**src/rtl/sfif_pkg.sv**
```systemverilog
// Shared constants and FSM state type for the SFIF RX capture write-side sequencer.
package sfif_pkg;

   localparam int ADDR_W    = 11;
   localparam int MIN_ROOM  = 8;
   localparam int CNT_W     = 16;
   localparam int BUF_DEPTH = 2 ** ADDR_W;

   typedef enum logic [2:0] {
      IDLE,
      ARMED,
      CAPTURE,
      DRAIN,
      DONE
   } sfif_state_e;

endpackage

```
**src/rtl/sfif_wr_window.sv**
```systemverilog
// Start/end pipeline that opens the buffer write window one cycle after an admitted
// start and closes it two cycles after the matching end (timestamp + payload pipeline).
module sfif_wr_window
   import sfif_pkg::*;
(
   input  logic clk_125,
   input  logic rstn,
   input  logic start,
   input  logic tlp_end,
   output logic win,
   output logic close
);

   logic       in_tlp;
   logic       pend;
   logic [1:0] end_sr;
   logic       end_ok;

   // Only ends that belong to an admitted TLP enter the close pipeline.
   assign end_ok = tlp_end & (in_tlp | start);
   assign close  = win & end_sr[1];

   always_ff @(posedge clk_125 or negedge rstn) begin
      if (!rstn) begin
         in_tlp <= 1'b0;
         pend   <= 1'b0;
         end_sr <= 2'b00;
         win    <= 1'b0;
      end else begin
         end_sr <= {end_sr[0], end_ok};

         if (start)
            in_tlp <= ~tlp_end;
         else if (tlp_end)
            in_tlp <= 1'b0;

         // A start that lands while the previous close is still in flight
         // must keep the window open when that close arrives.
         if (close)
            pend <= 1'b0;
         else if (start && (end_sr != 2'b00))
            pend <= 1'b1;

         if (start)
            win <= 1'b1;
         else if (close)
            win <= pend;
      end
   end

endmodule

```
**src/rtl/sfif_rx_capture_ctrl.sv**
```systemverilog
// Capture-session sequencer: arms a session, admits or drops TLPs, drives the
// capture buffer write enable/address and reports session status.
module sfif_rx_capture_ctrl #(
   parameter int ADDR_W   = sfif_pkg::ADDR_W,
   parameter int MIN_ROOM = sfif_pkg::MIN_ROOM,
   parameter int CNT_W    = sfif_pkg::CNT_W
) (
   input  logic                  clk_125,
   input  logic                  rstn,
   input  logic                  arm,
   input  logic                  abort,
   input  logic [CNT_W-1:0]      tlp_limit,
   input  logic                  rx64_st,
   input  logic                  rx64_end,
   input  logic                  rx64_filter,
   output logic                  wren,
   output logic [ADDR_W-1:0]     wr_addr,
   output logic                  capturing,
   output logic                  done,
   output logic                  overflow,
   output logic [CNT_W-1:0]      tlp_count,
   output logic [CNT_W-1:0]      drop_count,
   output sfif_pkg::sfif_state_e fsm_state
);
   import sfif_pkg::*;

   localparam int                DEPTH    = 2 ** ADDR_W;
   localparam logic [ADDR_W:0]   ROOM_LIM = (ADDR_W + 1)'(DEPTH - MIN_ROOM);
   localparam logic [ADDR_W-1:0] ADDR_MAX = '1;
   localparam logic [CNT_W-1:0]  CNT_MAX  = '1;

   sfif_state_e      state, state_nxt;
   logic [CNT_W-1:0] adm_count;
   logic             admit_zone, limit_ok, limit_hit, room_ok, at_max;
   logic             st_seen, st_filt, st_refuse, st_adm, arm_go;
   logic             win, close;

   assign admit_zone = (state == ARMED) || (state == CAPTURE);
   assign limit_ok   = (tlp_limit == '0) || (adm_count < tlp_limit);
   assign limit_hit  = (tlp_limit != '0) && (tlp_count >= tlp_limit);
   assign room_ok    = ({1'b0, wr_addr} <= ROOM_LIM);
   assign at_max     = (wr_addr == ADDR_MAX);

   // Starts beyond the TLP limit are ignored outright, not counted as drops.
   assign st_seen   = rx64_st & admit_zone & ~abort & limit_ok;
   assign st_filt   = st_seen & rx64_filter;
   assign st_refuse = st_seen & ~rx64_filter & ~room_ok;
   assign st_adm    = st_seen & ~rx64_filter & room_ok;
   assign arm_go    = arm & ((state == IDLE) || (state == DONE));

   assign wren      = win & ~at_max;
   assign capturing = admit_zone;
   assign fsm_state = state;

   sfif_wr_window u_wr_window (
      .clk_125 (clk_125),
      .rstn    (rstn),
      .start   (st_adm),
      .tlp_end (rx64_end),
      .win     (win),
      .close   (close)
   );

   always_comb begin
      state_nxt = state;
      case (state)
         IDLE:    if (arm) state_nxt = ARMED;
         ARMED: begin
            if (abort)          state_nxt = IDLE;
            else if (st_adm)    state_nxt = CAPTURE;
            else if (st_refuse) state_nxt = DRAIN;
         end
         CAPTURE: if (abort || st_refuse || limit_hit) state_nxt = DRAIN;
         DRAIN:   if (!win) state_nxt = DONE;
         DONE:    if (arm) state_nxt = ARMED;
         default: state_nxt = IDLE;
      endcase
   end

   always_ff @(posedge clk_125 or negedge rstn) begin
      if (!rstn)
         state <= IDLE;
      else
         state <= state_nxt;
   end

   always_ff @(posedge clk_125 or negedge rstn) begin
      if (!rstn) begin
         wr_addr    <= '0;
         tlp_count  <= '0;
         drop_count <= '0;
         adm_count  <= '0;
         done       <= 1'b0;
         overflow   <= 1'b0;
      end else if (arm_go) begin
         wr_addr    <= '0;
         tlp_count  <= '0;
         drop_count <= '0;
         adm_count  <= '0;
         done       <= 1'b0;
         overflow   <= 1'b0;
      end else begin
         if (wren)
            wr_addr <= wr_addr + ADDR_W'(1);
         if (close && (tlp_count != CNT_MAX))
            tlp_count <= tlp_count + CNT_W'(1);
         if ((st_filt || st_refuse) && (drop_count != CNT_MAX))
            drop_count <= drop_count + CNT_W'(1);
         if (st_adm && (adm_count != CNT_MAX))
            adm_count <= adm_count + CNT_W'(1);
         // A write attempted at the last address is inhibited and flagged.
         if (st_refuse || (win && at_max))
            overflow <= 1'b1;
         if ((state == DRAIN) && !win)
            done <= 1'b1;
      end
   end

endmodule

```
**config.mk**
```make
export PLATFORM = asap7
export DESIGN_NAME = sfif_rx_capture_ctrl
export DESIGN_NICKNAME = d
export VERILOG_FILES = /design/src/rtl/sfif_pkg.sv /design/src/rtl/sfif_wr_window.sv /design/src/rtl/sfif_rx_capture_ctrl.sv
export SDC_FILE = /design/constraint.sdc
export NUM_CORES = 1
export LEC_CHECK = 0
export BUFFER_PORTS_ARGS = -buffer_cell BUFx2_ASAP7_75t_R
export CORE_MARGIN = 1
export CORE_UTILIZATION = 40
export CORNER = BC
export DETAILED_ROUTE_END_ITERATION = 10
export HOLD_SLACK_MARGIN = 2.0
export PLACE_DENSITY = 0.59
export SETUP_SLACK_MARGIN = 40.0
export SLEW_MARGIN = 40
export SYNTH_ARGS = -nofsm -noshare
export SYNTH_HDL_FRONTEND = slang
export SYNTH_SLANG_ARGS = --single-unit
```
**constraint.sdc**
```tcl
# times in ps, capacitances in fF
create_clock -name clk_125 -period 300 [get_ports clk_125]
set_clock_uncertainty 5 [all_clocks]
set_input_delay 15 -clock clk_125 [delete_from_list [all_inputs] [get_ports clk_125]]
set_output_delay 15 -clock clk_125 [all_outputs]
set_load 1 [all_outputs]
```
==> out/qor.yml, run 1 <==
reg2reg_from: "adm_count[15]"
slew_violations: 0
p_leak_uw: 0.0464
critPathLaunch: "adm_count[15]"
tns_ps: 0
cp-start-kind: "flop"
reg2reg_slack_ps: 42
syn_area_per_cell_um2: 0.135
drtIter0Drc: 125
dpl-instance-area_um2: 77.8
row_count: 47
setup-violations-final: 0
synth_simple_gate_area_share_pct: 29.8
die_h_um: 15.0
async_reset_ff_share_pct: 100
min_path_type: "input port to flop"
critPathRequiredTime_ps: 329
ios: 73
wl_per_cell_um: 1.92
wl_um: 1490
hold-path-cell-count: 6
drcViolationCount: 0
synth_top_cells_by_area: "DFFASRHQNx1 39%, XNOR2x2 4.8%, AND3x1 4.5%"
yosysUniqueCellTypes: 42
cpLargestDelayFamily: "simple AND/OR/NAND/NOR gates"
slowest_stage: "DFFASRHQNx1"
status: "complete, no violations"
crit_chain: "XNOR2x2, OR5x1, AOI221x1, OR3x1, OR4x2, BUFx6f, OR3x1, AOI21x1"
drive_above_1_share_pct: 37.6
synth_warnings: 1
final_antenna_net_count: 0
synth-compound-area-share_pct: 18.6
crit_path_max_incr_delay_ps: 55
hold_viol_final: 0
reg2regPathDepth: 8
path_common_cell: "OR3x1"
netlist_area_um2: 67.5
synth-seq-area-share_pct: 38.8
timing.fmax_mhz: 3870
dp_hpwl_um: 1080
synthAdderAreaFrac_pct: 0.778
vdd_drop_max_uv: 2480
max_slew_margin_pct: 62.9
final_area_um2: 82.8
crit_type: "flop to flop"
synth_top_area_share_pct: 38.8
clock_sinks: 69
drt_pass1_iterations: 3
min-delay-start: "rx64_end"
cp.arrival_ps: 287
ys.flop_type: "DFFASRHQNx1"
core_um2: 164
die_x_um: 15.0
path_buf_inv: 1
synth_comb_area_leader: "simple AND/OR/NAND/NOR gates"
die_area_um2: 225
ys_ff_latch: 69
num_antenna_cells: 0
synth_xor_area_share_pct: 4.99
grt_start_max_net_pins: 55
grt_pass1_wl_um: 2400
grt_pass1_vias: 5011
gr-usage-all-layers_pct: 8.14
path_depth: 8
gp_congestion: 0.546
cts_buffers: 9
yosys-top-cells-count: "69 x DFFASRHQNx1, 65 x INVx1, 35 x AND3x1"
nets: 702
grt_overflow_total: 0
cts_tree: "done"
io_buffers: 72
synth_most_common_cell: "DFFASRHQNx1"
endpoint_kind: "flop"
worst_pin_slew_ps: 119
grt_setup_unrepaired: "yes"
synthCells: 501
clk_path_buf_depth: 2
cts_root_buf: "BUFx4"
p_per_area_nw_per_um2: 11400
cp_max_fo: 11
vias_per_cell: 6.94
yosys.area.top_type: "DFFASRHQNx1"
drv_cap: 0
layout_min_cycle_time_ps: 258
num_vias: 5400
clk_pin_slew_ps: 16
min_period_over_period_pct: 86.1
fill_cells: 944
h-tree-depth: 3
start_util_pct: 41.0
clock_latency_ps: 48
syn_to_final_growth_pct: 22.7
worst paths after layout:
check	to
min in group asynchronous	wr_addr[5]
max	adm_count[4]
max reg2reg	adm_count[4]
min reg2reg	u_wr_window.end_sr[1]
min	u_wr_window.end_sr[0]
max in group asynchronous	drop_count[0]
routing by layer:
layer	up-vias	routed length [µm]	share of wire, %	global-route usage (%)
M3	272	719	48	15.7
M2	3026	619	42	19.1
M5	0	44	3.0	2.82
M1	2053	-	-	-
M6	0	0	0	0
M4	49	105	7.0	2.15
M7	-	0	0	0
per-stage QoR:
stage / utilization, % / worst slack (ps) / power (µW) / hold WS (ps) / cells
after CTS: 49.5 / 41.3 / 940 / 8.34 / 762
after global placement: 47.3 / 33.5 / 656 / 18.7 / 726
after global routing: 50.3 / 35.6 / 981 / 8.80 / 778
final: 50.3 / 41.8 / 944 / 10.3 / 778
after floorplan: - / 40.1 / 581 / -6.90 / 569
after detailed placement: 47.3 / 30.3 / 659 / 19.1 / 726
placed cells by master, fill, tap and decap left out, types with 6 or more instances in the layout:
| master | Yosys | final |
|---|---|---|
| AND3x1 | 35 | 34 |
| BUFx4 | 0 | 9 |
| OR2x2 | 22 | 22 |
| OA22x2 | 8 | 8 |
| OR5x1 | 9 | 9 |
| AO21x1 | 27 | 27 |
| OR4x1 | 24 | 24 |
| NOR2x1 | 25 | 25 |
| NAND2x1 | 24 | 24 |
| BUFx2 | 16 | 83 |
| OA211x2 | 12 | 12 |
| OR3x1 | 29 | 29 |
| OA21x2 | 15 | 15 |
| XNOR2x2 | 20 | 20 |
| DFFASRHQNx1 | 69 | 69 |
| AND5x1 | 6 | 6 |
| AND4x1 | 5 | 6 |
| OAI21x1 | 16 | 16 |
| AOI21x1 | 7 | 7 |
| BUFx3 | 1 | 34 |
| AND2x2 | 23 | 23 |
| INVx1 | 65 | 65 |
| TIEHIx1 | 1 | 69 |
flip-flops by register name, indices dropped and copies added (netlist names):
name                count
wr_addr                11
drop_count             16
done                    1
tlp_count              16
fsm_state               3
u_wr_window.pend        1
u_wr_window.win         1
u_wr_window.in_tlp      1
adm_count              16
u_wr_window.end_sr      2
overflow                1
cell families after synthesis:
family / Yosys count
flip-flops: 69
other: 1
AND/OR/NAND/NOR: 214
XOR/XNOR: 21
adder cells (fa/ha/maj): 4
AO/OA/AOI/OAI: 105
buffers and inverters: 87
tightest hold or removal path, stage by stage:
cell     delay (ps)
BUFx2            10
BUFx2            12
BUFx2            12
BUFx2            14
INVx1             6
AOI21x1           5
final cells by class:
cell class | instances | area (µm²) | area share (%)
Tap cell | 94 | 2.74 | 3.31
Sequential cell | 69 | 26.2 | 31.6
Timing Repair Buffer | 119 | 9.46 | 11.4
Clock inverter | 2 | 0.175 | 0.211
Multi-Input combinational cell | 345 | 36.7 | 44.3
Inverter | 66 | 2.90 | 3.50
Tie cell | 69 | 3.02 | 3.65
Clock buffer | 14 | 1.65 | 1.99
power by group:
part | internal, µW | switching [µW]
Clock | 136 | 126
Sequential | 266 | 34.7
Combinational | 183 | 199
what timing repair did:
action                                  CTS  global route
cloned                                    1             0
hold endpoints to repair                 35             0
setup buffers                            10            16
resized for setup                         0             1
pin swaps                                 2            11
hold buffers                              9             0
endpoints found under the setup margin   20            21
Power figures use the tool's default switching activity.
==> inputs of run 2 (changes only) <==
--- a/config.mk
+++ b/config.mk
@@ -6,12 +6,14 @@
 export NUM_CORES = 1
 export LEC_CHECK = 0
 export BUFFER_PORTS_ARGS = -buffer_cell BUFx2_ASAP7_75t_R
+export CELL_PAD_IN_SITES_DETAIL_PLACEMENT = 1
+export CELL_PAD_IN_SITES_GLOBAL_PLACEMENT = 1
 export CORE_MARGIN = 1
 export CORE_UTILIZATION = 40
 export CORNER = BC
 export DETAILED_ROUTE_END_ITERATION = 10
 export HOLD_SLACK_MARGIN = 2.0
-export PLACE_DENSITY = 0.59
+export PLACE_DENSITY = 0.71
 export SETUP_SLACK_MARGIN = 40.0
 export SLEW_MARGIN = 40
 export SYNTH_ARGS = -nofsm -noshare
==> run 2 against run 1 <==
Against the previous run:
- critical path depth shrank 1
- count of clock-buffer cells in the layout fell by 1
- sequential power about the same
- fmax fell by 0.15%
- critical endpoint is now drop_count[3]
- largest power group unchanged
==> out/qor.yml, run 2 (synthesized netlist as in run 1, its figures left out) <==
grt_setup_unrepaired: "yes"
clock_latency_ps: 48
p_int_uw: 603
wl_um: 1580
clock_sinks: 69
comb_power_share_pct: 40.5
vias_per_cell: 6.93
critPathLaunch: "drop_count[3]"
drtIter0Drc: 126
drv_cap: 0
top_regs: "adm_count x16, drop_count x16, tlp_count x16"
slew_violations: 0
cp_max_fo: 4
netSwitchingPower_uw: 367
cp-start-kind: "flop"
path_common_cell: "OR5x1"
drt_pass1_iterations: 4
slowest_stage: "DFFASRHQNx1"
vdd_drop_max_uv: 2940
setup-violations-final: 0
fill_cells: 1178
cts_root_buf: "BUFx4"
gp_congestion: 0.554
p_clk_share_pct: 28.5
endpoint_kind: "flop"
core_um2: 164
min_period_over_period_pct: 86.2
syn_to_final_growth_pct: 23.5
hold_viol_final: 0
crit_type: "flop to flop"
crit_chain: "OR3x1, OR5x1, OR5x1, OR2x2, AND5x1, XNOR2x2, AND2x2"
io_buffers: 72
p_per_area_nw_per_um2: 11600
worst_pin_slew_ps: 107
power_uw: 969
reg2reg_to: "drop_count[3]"
timing.fmax_mhz: 3870
dp_hpwl_um: 1130
wl_per_cell_um: 2.02
reg2reg_from: "drop_count[3]"
cts_tree: "done"
cts_buffers: 9
cpLargestDelayFamily: "simple AND/OR/NAND/NOR gates"
critPathRequiredTime_ps: 330
final_antenna_net_count: 0
start_util_pct: 41.0
h-tree-depth: 3
final_common_cell: "BUFx2"
dp_cells: 725
drcViolationCount: 0
clk_path_buf_depth: 2
layout.cells.non_filler: 780
reg2reg_slack_ps: 41
num_antenna_cells: 0
layout_min_cycle_time_ps: 259
path_buf_inv: 0
max_slew_margin_pct: 66.7
tns_ps: 0
cp.arrival_ps: 288
p_sw_share_pct: 37.8
die_x_um: 15.0
die_area_um2: 225
min_path_type: "input port to asynchronous set/reset pin"
crit_path_max_incr_delay_ps: 50
grt_start_max_net_pins: 55
drive_above_1_share_pct: 38.3
row_count: 47
seq_power_share_pct: 31.0
num_vias: 5402
gr-usage-all-layers_pct: 8.65
hold_ws_ps: 7.58
p_leak_uw: 0.0470
status: "complete, no violations"
grt_overflow_total: 0
final_cell_mix: "82 x BUFx2, 69 x DFFASRHQNx1, 69 x TIEHIx1"
ios: 73
reg2regPathDepth: 7
die_h_um: 15.0
grt_pass1_wl_um: 2530
clk_pin_slew_ps: 16
nets: 705
grt_pass1_vias: 5217
==> run 2: routing by layer <==
layer | vias up | global-route usage, % | wire length (µm)
M7 | - | 0 | 0
M6 | 0 | 0 | 0
M5 | 0 | 2.53 | 38
M4 | 44 | 2.13 | 106
M3 | 240 | 17.7 | 787
M2 | 3060 | 19.7 | 646
M1 | 2058 | - | -
==> run 2: worst register-to-register path, delay by kind of cell (launching register included) <==
family / cells / stage delay, ps
XOR/XNOR: 1 / 22
flip-flops: 1 / 50
AND/OR/NAND/NOR: 6 / 170
==> run 2: per-stage QoR <==
step / cell area [µm²] / setup slack [ps] / util (%)
CTS: 81.9 / 40.9 / 49.8
detailed placement: 77.7 / 22.4 / 47.3
floorplan: 70.6 / 40.1 / -
global placement: 77.7 / 25.5 / 47.3
finish: 83.4 / 41.4 / 50.7
global route: 83.4 / 35.6 / 50.7
==> run 2: worst max path at each step <==
stage / to / slack [ps] / cells after the start
global route: drop_count[3] / 36 / 7
finish: drop_count[3] / 41 / 7
global placement: adm_count[12] / 25 / 7
detailed placement: adm_count[12] / 22 / 7
CTS: tlp_count[11] / 41 / 7
floorplan: adm_count[9] / 40 / 8
==> run 2: power by group through the flow <==
stage	combinational [µW]	sequential [µW]	clock, µW
4_1_cts	379	301	280
3_5_place_dp	348	314	0
3_3_place_gp	343	313	0
2_1_floorplan	272	309	0
6_report	393	301	276
5_1_grt	414	304	291
==> run 2: area by class of cell <==
class	count	area [µm²]	share of cell area, %
multi-input combinational	345	36.9	44.3
sequential	69	26.2	31.4
timing repair buffer	122	9.78	11.7
tie	69	3.02	3.62
inverter	66	2.92	3.50
tap	94	2.74	3.29
clock buffer	13	1.69	2.03
clock inverter	2	0.160	0.192
==> run 2: repair_timing <==
item	CTS	global route
resized for setup	1	7
endpoints found under the setup margin	27	21
hold buffers	9	0
setup buffers	17	13
hold endpoints to repair	41	0
gates cloned	1	0
pin swaps	4	21
==> inputs of run 3 (changes only) <==
--- a/config.mk
+++ b/config.mk
@@ -5,6 +5,7 @@
 export SDC_FILE = /design/constraint.sdc
 export NUM_CORES = 1
 export LEC_CHECK = 0
+export ABC_AREA = 1
 export BUFFER_PORTS_ARGS = -buffer_cell BUFx2_ASAP7_75t_R
 export CELL_PAD_IN_SITES_DETAIL_PLACEMENT = 1
 export CELL_PAD_IN_SITES_GLOBAL_PLACEMENT = 1
@@ -13,7 +14,7 @@
 export CORNER = BC
 export DETAILED_ROUTE_END_ITERATION = 10
 export HOLD_SLACK_MARGIN = 2.0
-export PLACE_DENSITY = 0.71
+export PLACE_DENSITY = 0.7
 export SETUP_SLACK_MARGIN = 40.0
 export SLEW_MARGIN = 40
 export SYNTH_ARGS = -nofsm -noshare
==> run 3 against run 2 <==
Against the previous run:
- register-to-register slack about the same
- non-clock buffer count up 35
- wire length up 9.9%
- count of clock-buffer cells in the layout unchanged
- first-iteration DRC count down 29%
- sequential share of layout area down 5.3 points
- total power up 40%
- synthesized cell count up 22%
- worst setup slack better by 0.75 ps
- critical path type unchanged
- critical endpoint is now adm_count[4]
==> out/qor.yml, run 3 <==
syn_to_final_growth_pct: 22.8
endpoint_kind: "flop"
grt_pass1_vias: 5710
synth_xor_area_share_pct: 9.25
drt_pass1_iterations: 2
drtIter0Drc: 89
vias_per_cell: 6.32
power_uw: 1360
path_depth: 12
tns_ps: 0
synth_simple_gate_area_share_pct: 30.6
clock_sinks: 69
async_reset_ff_share_pct: 100
cp.arrival_ps: 295
p_clk_share_pct: 20.0
min_period_over_period_pct: 85.9
slew_violations: 0
cp_max_fo: 6
h-tree-depth: 3
synth_comb_area_leader: "simple AND/OR/NAND/NOR gates"
cts_tree: "done"
crit_type: "flop to flop"
die_x_um: 16.3
p_leak_uw: 0.0593
die_h_um: 16.3
final_antenna_net_count: 0
hold_viol_final: 0
gr-usage-all-layers_pct: 8.09
comb_power_share_pct: 52.5
clk_pin_slew_ps: 18
crit_chain: "NOR2x1, NAND2x2, NOR3x2, NAND3x2, NOR3x2, NAND3x2, NOR2x2, NAND2x1, OAI21x1, NAND2x2, BUFx6f, OAI21x1"
netSwitchingPower_uw: 594
num_antenna_cells: 0
cpLargestDelayFamily: "simple AND/OR/NAND/NOR gates"
gp_congestion: 0.543
setup-violations-final: 0
slowest_stage: "DFFASRHQNx1"
status: "complete, no violations"
regArea_um2: 26.2
row_count: 52
clk_path_buf_depth: 2
drv_cap: 0
wl_um: 1740
yosysUniqueCellTypes: 37
grt_setup_unrepaired: "yes"
max_slew_margin_pct: 50.2
crit_path_max_incr_delay_ps: 55
path_buf_inv: 1
reg2regPathDepth: 12
start_util_pct: 40.8
final_area_um2: 100
num_vias: 5848
synth_top_cells_by_area: "DFFASRHQNx1 32%, OAI21x1 8.6%, XOR2x2 7.9%"
p_sw_share_pct: 43.7
ys.flop_type: "DFFASRHQNx1"
synth_most_common_cell: "INVx1"
grt_pass1_wl_um: 2760
nets: 841
netlist_area_um2: 81.7
wl_per_cell_um: 1.87
top_regs: "adm_count x16, drop_count x16, tlp_count x16"
synth_top_area_share_pct: 32.0
ios: 73
io_buffers: 72
dp_hpwl_um: 1280
cts_buffers: 9
multi_input_area_um2: 48.7
drive_above_1_share_pct: 35.6
ys_ff_latch: 69
dpl-instance-area_um2: 91.7
final_common_cell: "INVx1"
cts_root_buf: "BUFx4"
final_cell_mix: "85 x INVx1, 79 x BUFx2, 69 x NAND2x1, 69 x DFFASRHQNx1, 69 x TIEHIx1"
syn_area_per_cell_um2: 0.134
synth-seq-area-share_pct: 32.0
timing.fmax_mhz: 3880
synthAdderAreaFrac_pct: 0.643
synthCells: 611
final_util_pct: 50.1
worst_pin_slew_ps: 159
clock_latency_ps: 48
fill_cells: 1427
yosys.area.top_type: "DFFASRHQNx1"
p_per_area_nw_per_um2: 13600
min_path_type: "input port to asynchronous set/reset pin"
grt_overflow_total: 0
synth-compound-area-share_pct: 18.7
synth_warnings: 1
drcViolationCount: 0
layout_min_cycle_time_ps: 258
die_area_um2: 265
grt_start_max_net_pins: 44
critPathRequiredTime_ps: 337
p_int_uw: 766
cp-start-kind: "flop"
core_um2: 200
vdd_drop_max_uv: 4190
yosys-top-cells-count: "87 x INVx1, 73 x NAND2x1, 69 x DFFASRHQNx1"
seq_power_share_pct: 27.5
run 3: cell types whose count changed in the layout (fill, tap and decap cells not counted), moves of 12 or more:
cell,change
BUFx3,+31
NAND3x1,+12
NAND2x1,+45
NOR2x1,+37
OR3x1,-29
XOR2x2,+39
AND3x1,-12
OR2x2,-14
OA211x2,-12
OR4x1,-20
OAI21x1,+44
INVx1,+21
XNOR2x2,-14
AOI21x1,+31
run 3: layout make-up:
type	count	area share (%)
Sequential cell	69	26.1
Clock buffer	13	1.63
Timing Repair Buffer	157	13.3
Clock inverter	2	0.174
Tie cell	69	3.01
Inverter	96	4.36
Tap cell	104	3.02
Multi-Input combinational cell	416	48.5
run 3: through the flow:
step	setup WS [ps]	hold WS, ps	std cells
floorplan	37.1	-6.90	679
global placement	20.5	18.5	842
detailed placement	13.6	19.1	842
CTS	40.5	3.56	898
global route	33.1	4.35	926
finish	42.2	2.17	926
run 3: kinds of logic (layout without fill, tap and decap cells):
kind of cell | Yosys count | in the layout
AOI/OAI and AO/OA | 133 | 133
xor gates and xnor gates | 47 | 47
adders and majority gates | 4 | 4
buffers and inverters | 125 | 268
DFF | 69 | 69
other | 1 | 69
and+or+nand+nor | 232 | 232
run 3: worst paths after layout:
path,startpoint,to,slack (ps)
setup / recovery,adm_count[2],adm_count[4],42
hold / removal,rstn,tlp_count[13],2
setup reg to reg,adm_count[2],adm_count[4],42
hold reg to reg,u_wr_window.end_sr[0],u_wr_window.end_sr[1],30
max in group asynchronous,rstn,drop_count[4],212
min in group clk_125,rx64_end,u_wr_window.end_sr[0],9
run 3: repair_timing:
action,in CTS,in global routing
endpoints found under the hold margin,45,0
pin swaps,12,18
gates resized for setup,6,14
setup endpoints to repair,46,47
setup buffers,35,27
hold buffers,6,0
cloned,0,1
run 3: power groups by stage:
stage                     Combinational, µW  Sequential (µW)  Clock [µW]
after CTS                               699              375         276
after global routing                    749              379         289
after global placement                  613              396           0
after floorplan                         517              386           0
after detailed placement                620              397           0
final                                   714              375         272
run 3: layer usage:
layer  wire length, µm  track usage, %
M2                 705            18.4
M3                 874            16.6
M4                  87            1.55
M5                  67            2.75
M6                   0               0
M7                   0               0
